[src/rtl/noc_input_buffer.sv]
// noc_input_buffer
// Per-input-port flit buffer of the NoC router. Single-flit packets are
// stored in a circular FIFO. The head flit is routed with dimension-order
// XY routing and presented to the output arbiter as a one-hot request.
// Each granted pop returns one credit to the upstream router.
//
// Handshake semantics (the only ones used in this block):
//   push : accepted on a rising edge when flit_valid_in=1 and either the
//          FIFO is not full or a pop happens on the same edge. A push into
//          a full FIFO with no pop is dropped and sets the sticky overflow.
//   pop  : happens on a rising edge when gnt_in=1 and empty=0. gnt_in
//          while empty is ignored.
//   credit_out pulses for one cycle after every pop edge.
// All outputs are functions of registered state only.
module noc_input_buffer #(
    parameter int DEPTH  = 4,
    parameter int DATA_W = 32,
    parameter int X_W    = 2,
    parameter int Y_W    = 2,
    parameter int MY_X   = 0,
    parameter int MY_Y   = 0
) (
    input  logic                     clk,
    input  logic                     rst_n,
    input  logic [DATA_W-1:0]        flit_in,
    input  logic                     flit_valid_in,
    output logic                     credit_out,
    output logic [4:0]               req_out,
    output logic [DATA_W-1:0]        flit_out,
    input  logic                     gnt_in,
    output logic [$clog2(DEPTH):0]   count,
    output logic                     full,
    output logic                     empty,
    output logic                     overflow
);

    localparam int PTR_W = $clog2(DEPTH);
    localparam int CNT_W = PTR_W + 1;
    localparam logic [CNT_W-1:0] DEPTH_C = CNT_W'(DEPTH);
    localparam logic [X_W-1:0]   MY_X_C  = X_W'(MY_X);
    localparam logic [Y_W-1:0]   MY_Y_C  = Y_W'(MY_Y);

    // One-hot request bit positions.
    localparam int REQ_N = 0;
    localparam int REQ_S = 1;
    localparam int REQ_E = 2;
    localparam int REQ_W = 3;
    localparam int REQ_L = 4;

    logic [DATA_W-1:0] mem [DEPTH];
    logic [PTR_W-1:0]  wr_ptr;
    logic [PTR_W-1:0]  rd_ptr;
    logic              push_en;
    logic              pop_en;
    logic [DATA_W-1:0] head;
    logic [X_W-1:0]    dest_x;
    logic [Y_W-1:0]    dest_y;

    // Status flags derived from the registered occupancy.
    assign full  = (count == DEPTH_C);
    assign empty = (count == '0);

    // A pop frees a slot on the same edge, so a push into a full FIFO
    // is accepted when it coincides with a pop.
    assign pop_en  = gnt_in & ~empty;
    assign push_en = flit_valid_in & (~full | pop_en);

    // Flit storage; contents need no reset because empty masks them.
    always_ff @(posedge clk) begin
        if (push_en) begin
            mem[wr_ptr] <= flit_in;
        end
    end

    // Pointers, occupancy, credit pulse and sticky overflow.
    always_ff @(posedge clk or negedge rst_n) begin
        if (!rst_n) begin
            wr_ptr     <= '0;
            rd_ptr     <= '0;
            count      <= '0;
            credit_out <= 1'b0;
            overflow   <= 1'b0;
        end else begin
            if (push_en) begin
                wr_ptr <= wr_ptr + PTR_W'(1);
            end
            if (pop_en) begin
                rd_ptr <= rd_ptr + PTR_W'(1);
            end
            case ({push_en, pop_en})
                2'b10:   count <= count + CNT_W'(1);
                2'b01:   count <= count - CNT_W'(1);
                default: count <= count;
            endcase
            credit_out <= pop_en;
            if (flit_valid_in && full && !pop_en) begin
                overflow <= 1'b1;
            end
        end
    end

    // Head flit and its destination fields.
    assign head     = mem[rd_ptr];
    assign flit_out = empty ? '0 : head;
    assign dest_x   = head[DATA_W-1 -: X_W];
    assign dest_y   = head[DATA_W-1-X_W -: Y_W];

    // XY route of the head flit: X dimension first, then Y, else local.
    always_comb begin
        req_out = '0;
        if (!empty) begin
            if (dest_x > MY_X_C) begin
                req_out[REQ_E] = 1'b1;
            end else if (dest_x < MY_X_C) begin
                req_out[REQ_W] = 1'b1;
            end else if (dest_y > MY_Y_C) begin
                req_out[REQ_N] = 1'b1;
            end else if (dest_y < MY_Y_C) begin
                req_out[REQ_S] = 1'b1;
            end else begin
                req_out[REQ_L] = 1'b1;
            end
        end
    end

endmodule

[config.mk]
export PLATFORM = asap7
export DESIGN_NAME = noc_input_buffer
export DESIGN_NICKNAME = d
export VERILOG_FILES = /design/src/rtl/noc_input_buffer.sv
export SDC_FILE = /design/constraint.sdc
export NUM_CORES = 1
export LEC_CHECK = 0
export BUFFER_PORTS_ARGS = -buffer_cell BUFx2_ASAP7_75t_R
export CORE_MARGIN = 2
export CORE_UTILIZATION = 40
export CORNER = BC
export CTS_CLUSTER_DIAMETER = 8
export DETAILED_ROUTE_END_ITERATION = 7
export HOLD_SLACK_MARGIN = 10.0
export PLACE_DENSITY = 0.62
export SLEW_MARGIN = 20
export SYNTH_ARGS = -nofsm -noshare
export SYNTH_HDL_FRONTEND = slang
export SYNTH_SLANG_ARGS = --single-unit
[constraint.sdc]
# times in ps, capacitances in fF
create_clock -name clk -period 190 [get_ports clk]
set_input_delay 0 -clock clk [delete_from_list [all_inputs] [get_ports clk]]
set_output_delay 0 -clock clk [all_outputs]
set_load 0.5 [all_outputs]
==> impl_metrics.tcl, run 1 <==
set metrics [dict create \
    cp-end-kind "output pin" \
    fill_cells 1314 \
    wl_per_cell_um 1.99 \
    syn_to_final_growth_pct 34.7 \
    ys_seq_area_share_pct 41.3 \
    synthesis.area_um2 98.6 \
    clock_latency_ps 62 \
    cp_cell_sequence "BUFx6f > BUFx12f > NAND2x1 > OA211x2 > OA21x2 > BUFx2" \
    maxSlewHeadroom_pct 76.9 \
    cp_slowest_cell "DFFASRHQNx1" \
    tightest_slew_ps 74.1 \
    numPortBuffers 77 \
    diodes 0 \
    postSynth.asyncResetShare_pct 6.57 \
    drv_slew 0 \
    path_clk_slew_ps 12 \
    fin_crit_ps 232 \
    netlist.area_leader.share_pct 37.9 \
    hold_path_class "in -> reg" \
    dieHeight_um 19.7 \
    grt_usage_pct 7.30 \
    multi_input_area_um2 45.9 \
    fin_ws_ps -42.2 \
    synth_area_leaders "DFFHQNx1 38%, AND3x1 8.6%, OA211x2 7.6%" \
    ys.flop_type "DFFHQNx1" \
    fin_util_pct 55.3 \
    skew_ps 3.45 \
    grt_pass1_vias 7235 \
    critPathMaxStageDelay_ps 50 \
    setup_violations 124 \
    ant_nets 0 \
    period_share_pct 122 \
    crit_fanout 34 \
    cp.required_ps 190 \
    synthCells 804 \
    synth_area_leader_cell "DFFHQNx1" \
    grt_max_degree 35 \
    nets 1141 \
    cts_tree "built" \
    cts_max_level 4 \
    root_buffer "BUFx4" \
    status "complete, but fails checks" \
    violations "setup timing" \
    overflow 0 \
    viasPerCell 6.54 \
    dp_slack_ps 8.28 \
    startpoint_type "register" \
    synth_area_per_cell_um2 0.123 \
    synth_most_common_cell "INVx1" \
    drive_gt1_share_pct 49.9 \
    hold_violations 0 \
    drc 0 \
    max_freq_ghz 4.31 \
    ys_types 32 \
    leakagePower_nw 82.5 \
    cts-buffers-inserted 17 \
    clock-sinks 137 \
    rsz0062_at_grt "yes" \
    dp_hpwl_um 1440 \
    ys.warnings.count 1 \
    arrival_ps 232 \
    drv_cap 0 \
    critPathKind "reg -> out" \
    powerDensity_mw_per_mm2 55600 \
    die-area_um2 388 \
    gp_congestion 0.530 \
    dr_total_vias 8048 \
    regArea_um2 40.7 \
    grt_pass1_wl_um 3670 \
    core_um2 240 \
    fp.dieW_um 19.7 \
    synthTopCellsByCount "136 x INVx1, 128 x DFFHQNx1, 97 x AND3x1" \
    initial_core_util_pct 41.0 \
    rows 57 \
    drt_pass1_iterations 4 \
    synth-seq-cells 137 \
    totalWireLength_um 2450 \
    detail_route.iter0.violations 169 \
    irDropWorstVdd_uv 14100 \
    ios 80 \
    clock_path_buffers 2 \
]
## cells in the final DEF (no fill, tap or decap), types with 2 or more instances in the layout
| cell | count |
|---|---|
| BUFx6f | 27 |
| OR4x1 | 2 |
| INVx3 | 3 |
| NAND2x1 | 65 |
| OA211x2 | 64 |
| BUFx2 | 243 |
| AOI21x1 | 33 |
| DFFHQNx1 | 128 |
| BUFx3 | 51 |
| TIELOx1 | 2 |
| BUFx4f | 10 |
| AO21x2 | 70 |
| INVx1 | 135 |
| NOR2x1 | 8 |
| AND2x2 | 4 |
| NAND2x2 | 5 |
| OA21x2 | 31 |
| BUFx24 | 2 |
| AND3x1 | 97 |
| BUFx10 | 16 |
| OR3x1 | 5 |
| TIEHIx1 | 9 |
| BUFx12f | 15 |
| AO21x1 | 63 |
| DFFASRHQNx1 | 9 |
| INVx5 | 2 |
| XOR2x2 | 2 |
| XNOR2x2 | 4 |
## layout make-up
type                    count  share of cell area (%)
inverters                 138                    4.64
repair buffers            339                    23.1
well taps                 114                    2.50
clock inverters             3                   0.165
multi-input cells         461                    34.5
clock buffers              28                    4.01
flip-flops and latches    137                    30.7
tie cells                  11                   0.362
## final timing paths
path | end | cells past startpoint | slack [ps] | from
setup / recovery | flit_out[21] | 6 | -42 | rd_ptr[0]$_DFFE_PN0P_
hold / removal | mem[3][7]$_DFFE_PP_ | 7 | 13 | flit_in[7]
setup reg to reg | mem[0][26]$_DFFE_PP_ | 8 | -10 | count[0]$_DFFE_PN0P_
hold reg to reg | mem[1][19]$_DFFE_PP_ | 2 | 45 | mem[1][19]$_DFFE_PP_
max in group asynchronous | wr_ptr[1]$_DFFE_PN0P_ | 8 | 157 | rst_n
min in group asynchronous | count[2]$_DFFE_PN0P_ | 8 | 16 | rst_n
## through the flow
stage	hold WS (ps)	setup TNS (ps)	total power, mW	instances	area, um2
final	13.1	-1679	7.38	1231	133
after global routing	12.5	-2442	7.64	1231	133
after CTS	11.9	-1115	7.32	1208	128
after detailed placement	4.92	0	5.73	984	106
after global placement	4.91	0	5.72	984	106
after floorplan	-16.9	0	5.08	813	99.0
## registers in the layout, indices dropped and copies added, names as in the netlist
| register | cells |
|---|---|
| count | 3 |
| credit_out | 1 |
| overflow | 1 |
| mem | 128 |
| rd_ptr | 2 |
| wr_ptr | 2 |
## layer usage
metal	wire (um)	share of wire [%]	up-vias	global-route usage [%]
M1	-	-	3249	-
M4	216	8.8	71	2.07
M3	1240	50	416	15.1
M7	0	0	-	0
M6	0	0	0	0
M5	63	2.6	2	1.84
M2	939	38	4310	16.3
## logic make-up (layout without fill, tap and decap cells)
group	Yosys count	in the layout	synth area share [%]
AOI/OAI and AO/OA	264	264	28.0
xor gates and xnor gates	6	6	0.976
buffers and inverters	204	508	12.5
DFF	137	137	41.3
other	2	11	0.0887
and+or+nand+nor	191	191	17.1
## critical path: cells and delay by family (launching register included)
family | cells | cell delay [ps]
compound gates | 2 | 43
flops | 1 | 50
buf+inv | 3 | 54
simple gates | 1 | 8
## power breakdown
part	leakage, nW	switching, mW	total (mW)	internal (mW)
Combinational	56.3	1.66	3.77	2.12
Clock	5.10	0.441	1.21	0.768
Sequential	21.1	0.336	2.40	2.06
## timing repair
action,CTS,global route
hold buffers,178,0
endpoints found under the setup margin,36,148
endpoints found under the hold margin,146,0
gates cloned,8,13
pin swaps,8,35
resized for setup,55,62
setup buffers,7,12
Power figures use the tool's default switching activity.
==> inputs of run 2 (changes only) <==
--- a/config.mk
+++ b/config.mk
@@ -12,8 +12,9 @@
 export CTS_CLUSTER_DIAMETER = 8
 export DETAILED_ROUTE_END_ITERATION = 7
 export HOLD_SLACK_MARGIN = 10.0
+export MAX_ROUTING_LAYER = M5
 export PLACE_DENSITY = 0.62
-export SLEW_MARGIN = 20
+export SLEW_MARGIN = 15
 export SYNTH_ARGS = -nofsm -noshare
 export SYNTH_HDL_FRONTEND = slang
 export SYNTH_SLANG_ARGS = --single-unit
==> impl_metrics.tcl, run 2 (synthesized netlist as in run 1, its figures left out) <==
set metrics [dict create \
    status "complete, but fails checks" \
    violations "setup timing" \
    wl_m2_um 996 \
    rows 57 \
    dp_slack_ps 1.82 \
    tightest_slew_ps 78.7 \
    r2r_cells 8 \
    numPortBuffers 77 \
    cp-end-kind "output pin" \
    drt_pass1_iterations 4 \
    grt_max_degree 33 \
    grt_pass1_wl_um 3750 \
    hold_end "mem[3][28]$_DFFE_PP_" \
    drc 0 \
    hold_path_class "in -> reg" \
    hold_slack_ps 11.8 \
    cts-buffers-inserted 17 \
    grt_usage_pct 9.84 \
    irDropWorstVdd_uv 14200 \
    fin_crit_ps 230 \
    m3_wirelength_um 1250 \
    wl_m4_um 244 \
    totalWireLength_um 2570 \
    drive_gt1_share_pct 49.9 \
    placedInstanceArea_um2 106 \
    dieHeight_um 19.7 \
    worstHoldStart "flit_in[28]" \
    wl_per_cell_um 2.08 \
    critPathKind "reg -> out" \
    powerDensity_mw_per_mm2 57200 \
    die-area_um2 388 \
    fill_cells 1278 \
    grt_pass1_vias 7347 \
    fin_ws_ps -39.9 \
    mostFrequentLayoutCell "BUFx2" \
    reg2reg_slack_ps -8 \
    nets 1144 \
    setup_violations 107 \
    clock_latency_ps 63 \
    leakagePower_nw 83.8 \
    ant_nets 0 \
    r2r_start "count[1]$_DFFE_PN0P_" \
    final_cell_mix "256 x BUFx2, 135 x INVx1, 128 x DFFHQNx1" \
    skew_ps 5.13 \
    maxSlewHeadroom_pct 75.4 \
    cp.required_ps 190 \
    crit_fanout 5 \
    ios 80 \
    reg.largest.list "mem (128), count (3)" \
    gp_congestion 0.576 \
    viasPerCell 6.62 \
    overflow 0 \
    cts_tree "built" \
    largest_reg_flops 128 \
    dp_hpwl_um 1400 \
    diodes 0 \
    root_buffer "BUFx4" \
    syn_to_final_growth_pct 36.0 \
    fp.dieW_um 19.7 \
    clock-sinks 137 \
    min_path_cells 7 \
    p_total_mw 7.67 \
    dr_total_vias 8178 \
    initial_core_util_pct 41.0 \
    period_share_pct 121 \
    max_freq_ghz 4.35 \
    cts_max_level 4 \
    startpoint_type "register" \
    rsz0062_at_grt "yes" \
    clock_path_buffers 2 \
    path_clk_slew_ps 13 \
    arrival_ps 230 \
    drv_cap 0 \
    r2r-end "mem[2][18]$_DFFE_PP_" \
    drv_slew 0 \
    regMostFlops "mem" \
    hold_violations 0 \
    detail_route.iter0.violations 174 \
    final_cell_area_um2 134 \
    core_um2 240 \
]
run 2: cell types whose count changed in the layout (fill, tap and decap cells not counted):
cell	delta
BUFx3	-21
BUFx2	+13
BUFx6f	+4
BUFx24	+2
INVx3	+2
OA31x2	+2
BUFx12	+1
INVx2	+1
INVx4	+1
INVx5	-1
NAND2x1	+1
NAND2x2	-1
NOR2x1	+1
NOR2x2	-1
run 2: worst max path at each step:
stage                          start              endpoint  cells past startpoint
5_1_grt        rd_ptr[0]$_DFFE_PN0P_           flit_out[0]                      7
3_5_place_dp    count[1]$_DFFE_PN0P_  mem[2][15]$_DFFE_PP_                      5
2_1_floorplan   count[0]$_DFFE_PN0P_   mem[2][0]$_DFFE_PP_                      7
3_3_place_gp    count[0]$_DFFE_PN0P_  mem[2][14]$_DFFE_PP_                      5
4_1_cts        rd_ptr[0]$_DFFE_PN0P_            req_out[4]                      7
6_report       rd_ptr[0]$_DFFE_PN0P_            req_out[0]                      7
run 2: report_power, final:
part,total (mW),switching [mW],internal [mW]
Sequential,2.39,0.329,2.06
Clock,1.37,0.468,0.905
Combinational,3.91,1.72,2.19
Total,7.67,2.52,5.15
run 2: metal layers:
metal	vias to the layer above	global-route usage [%]	share of wire [%]
M1	3262	-	-
M2	4407	17.0	39
M3	451	15.5	49
M4	58	2.03	9.5
M5	0	2.14	3.0
M6	0	-	0
M7	-	-	0
run 2: what timing repair did:
action	CTS	global route
endpoints found under the hold margin	145	2
hold buffers	178	2
resized for setup	46	66
pin swaps	5	42
cloned	15	13
setup buffers	8	11
endpoints found under the setup margin	36	164
run 2: worst max-delay path, stage by stage (launching register included):
cell	delay (ps)
DFFASRHQNx1	43
BUFx6f	18
BUFx6f	15
NAND2x1	6
OA211x2	27
OR4x1	31
AND4x1	14
BUFx3	12
run 2: layout make-up:
cell class              count  area [um2]  share of cell area, %
multi-input cells         463        46.2                   34.4
flip-flops and latches    137        40.7                   30.4
repair buffers            339        30.8                   23.0
inverters                 138        6.12                   4.57
clock buffers              27        6.01                   4.48
well taps                 114        3.32                   2.48
tie cells                  11       0.481                  0.359
clock inverters             5       0.394                  0.294
repair inverters            1      0.0583                 0.0435
run 2: metrics by stage:
stage | std cells | utilization [%] | setup TNS, ps
6_report | 1235 | 55.8 | -1475
5_1_grt | 1235 | 55.8 | -2258
4_1_cts | 1210 | 53.7 | -1325
3_5_place_dp | 977 | 44.0 | 0
3_3_place_gp | 977 | 44.0 | 0
2_1_floorplan | 813 | - | 0
==> inputs of run 3 (changes only) <==
--- a/config.mk
+++ b/config.mk
@@ -5,10 +5,12 @@
 export SDC_FILE = /design/constraint.sdc
 export NUM_CORES = 1
 export LEC_CHECK = 0
+export ABC_AREA = 1
 export BUFFER_PORTS_ARGS = -buffer_cell BUFx2_ASAP7_75t_R
 export CORE_MARGIN = 2
 export CORE_UTILIZATION = 40
 export CORNER = BC
+export CTS_BUF_LIST = BUFx8_ASAP7_75t_R
 export CTS_CLUSTER_DIAMETER = 8
 export DETAILED_ROUTE_END_ITERATION = 7
 export HOLD_SLACK_MARGIN = 10.0
==> impl_metrics.tcl, run 3 <==
set metrics [dict create \
    period_share_pct 115 \
    setup_violations 166 \
    critPathKind "reg -> out" \
    viasPerCell 6.52 \
    netlist.area_leader.share_pct 41.4 \
    r2r_cells 10 \
    synth-compound-area-share_pct 31.6 \
    clock_path_buffers 2 \
    powerDensity_mw_per_mm2 59900 \
    max_freq_ghz 4.56 \
    core_um2 217 \
    maxSlewHeadroom_pct 82.8 \
    setup.worst_path.start "rd_ptr[1]$_DFFE_PN0P_" \
    status "complete, but fails checks" \
    fin_ws_ps -29.1 \
    cts_tree "built" \
    nets 1001 \
    hold_violations 0 \
    placedInstanceArea_um2 99.1 \
    synth_area_leaders "DFFHQNx1 41%, OA21x2 14%, AO21x1 13%" \
    grt_usage_pct 8.70 \
    drt_pass1_iterations 4 \
    mostFrequentLayoutCell "BUFx2" \
    synthesis.area_um2 90.1 \
    final_cell_area_um2 130 \
    drc 0 \
    irDropWorstVdd_uv 14400 \
    wl_m2_um 880 \
    path_clk_slew_ps 13 \
    leakagePower_nw 89.3 \
    regMostFlops "mem" \
    ant_nets 0 \
    hold_slack_ps 14.8 \
    cp_slowest_cell "DFFASRHQNx1" \
    grt_max_degree 35 \
    reg.largest.list "mem (128), count (3)" \
    synth-seq-cells 137 \
    critPathMaxStageDelay_ps 52 \
    dr_total_vias 7085 \
    ys_types 24 \
    postSynth.asyncResetShare_pct 6.57 \
    drv_cap 0 \
    synthAdderAreaFrac_pct 0 \
    wl_m4_um 185 \
    multi_input_area_um2 50.1 \
    final_cells 1086 \
    die-area_um2 361 \
    cp-end-kind "output pin" \
    wl_per_cell_um 2.08 \
    dp_slack_ps -1.54 \
    fin_crit_ps 219 \
    ys.warnings.count 1 \
    ys_seq_area_share_pct 45.2 \
    rsz0062_at_grt "yes" \
    fill_cells 1089 \
    synth_area_leader_cell "DFFHQNx1" \
    p_total_mw 7.78 \
    startpoint_type "register" \
    drv_slew 0 \
    tightest_slew_ps 55.0 \
    r2r-end "mem[0][5]$_DFFE_PP_" \
    syn_to_final_growth_pct 44.2 \
    diodes 0 \
    grt_pass1_vias 6485 \
    largest_reg_flops 128 \
    dp.cells 847 \
    initial_core_util_pct 41.5 \
    crit_path_end "flit_out[1]" \
    dieHeight_um 19.0 \
    cts-buffers-inserted 17 \
    critical-path-top-delay-family "buffers and inverters" \
    final_cell_mix "187 x BUFx2, 132 x AO21x1, 128 x DFFHQNx1" \
    violations "setup timing" \
    synth_xor_area_share_pct 1.25 \
    root_buffer "BUFx8" \
    regArea_um2 40.7 \
    synth_most_common_cell "AO21x1" \
    overflow 0 \
    arrival_ps 219 \
    grt_pass1_wl_um 3190 \
    gp_congestion 0.587 \
    fp.dieW_um 19.0 \
    cts_max_level 4 \
    synthTopCellsByCount "132 x AO21x1, 130 x NAND2x1, 128 x DFFHQNx1" \
    cp_cell_sequence "BUFx3 > INVx4 > BUFx12f > AO21x1 > AO21x1 > AOI21x1 > BUFx3" \
    totalWireLength_um 2250 \
    clock_latency_ps 48 \
    synth-simple-area-share_pct 15.9 \
    rows 54 \
    ys.flop_type "DFFHQNx1" \
    reg2reg_slack_ps -18 \
    synthCells 668 \
    m3_wirelength_um 1130 \
    cp.required_ps 190 \
    critPathBufInv 4 \
    numPortBuffers 77 \
    drive_gt1_share_pct 60.8 \
    hold_path_class "in -> reg" \
    detail_route.iter0.violations 90 \
    dp_hpwl_um 1290 \
    synth_comb_area_leader "compound AO/OA/AOI/OAI gates" \
    crit_fanout 31 \
    skew_ps 3.08 \
    synth_area_per_cell_um2 0.135 \
    r2r_start "count[1]$_DFFE_PN0P_" \
    clock-sinks 137 \
    ios 80 \
    worstSetupPathDepth 7 \
]
run 3: final cells by class:
| type | count | area share (%) |
|---|---|---|
| clock inverter | 15 | 0.685 |
| timing repair inverter | 1 | 0.0673 |
| inverter | 20 | 0.730 |
| tie | 11 | 0.370 |
| clock buffer | 17 | 2.29 |
| sequential | 137 | 31.4 |
| multi-input combinational | 459 | 38.6 |
| timing repair buffer | 318 | 23.5 |
| tap | 108 | 2.42 |
run 3: what timing repair did:
item / in CTS / in global routing
resized for setup: 50 / 201
endpoints found under the setup margin: 36 / 167
gates cloned: 4 / 27
hold buffers: 140 / 0
setup buffers: 13 / 24
endpoints found under the hold margin: 145 / 0
pin swaps: 21 / 17
run 3: kinds of logic (layout without fill, tap and decap cells):
logic type / count (synthesis) / in the layout
AO/OA/AOI/OAI: 292 / 292
AND/OR/NAND/NOR: 158 / 160
flip-flops: 137 / 137
buffers and inverters: 72 / 371
XOR/XNOR: 7 / 7
other: 2 / 11
run 3: worst min path at each step:
stage	to	slack, ps	start	cells after the start
floorplan	count[0]$_DFFE_PN0P_	-17	rst_n	0
global placement	credit_out$_DFF_PN0_	5	rst_n	1
detailed placement	count[2]$_DFFE_PN0P_	5	rst_n	1
CTS	mem[3][31]$_DFFE_PP_	11	flit_in[31]	6
global route	count[1]$_DFFE_PN0P_	14	flit_valid_in	6
finish	count[1]$_DFFE_PN0P_	15	flit_valid_in	6
run 3: where the power goes:
| part | total, mW | internal (mW) | switching (mW) |
|---|---|---|---|
| clock | 0.851 | 0.429 | 0.422 |
| combinational | 4.38 | 2.60 | 1.79 |
| sequential | 2.55 | 2.05 | 0.496 |
| total | 7.78 | 5.07 | 2.70 |
run 3: routing by layer:
metal / track usage, % / part of all wire (%) / up-vias
M5: 1.92 / 2.8 / 0
M2: 14.8 / 39 / 3888
M1: - / - / 2823
M3: 13.4 / 50 / 323
M7: - / 0 / -
M4: 2.35 / 8.2 / 51
M6: - / 0 / 0
run 3: through the flow:
stage	util (%)	TNS, ps
after global routing	59.8	-3153
after global placement	45.6	0
after floorplan	-	-2393
after CTS	53.4	-1046
final	59.8	-2167
after detailed placement	45.6	-12.1
run 3: tightest hold or removal path, stage by stage:
cell	delay [ps]
BUFx2	10
BUFx2	11
BUFx2	14
BUFx2	16
OA21x2	16
OAI22x1	7
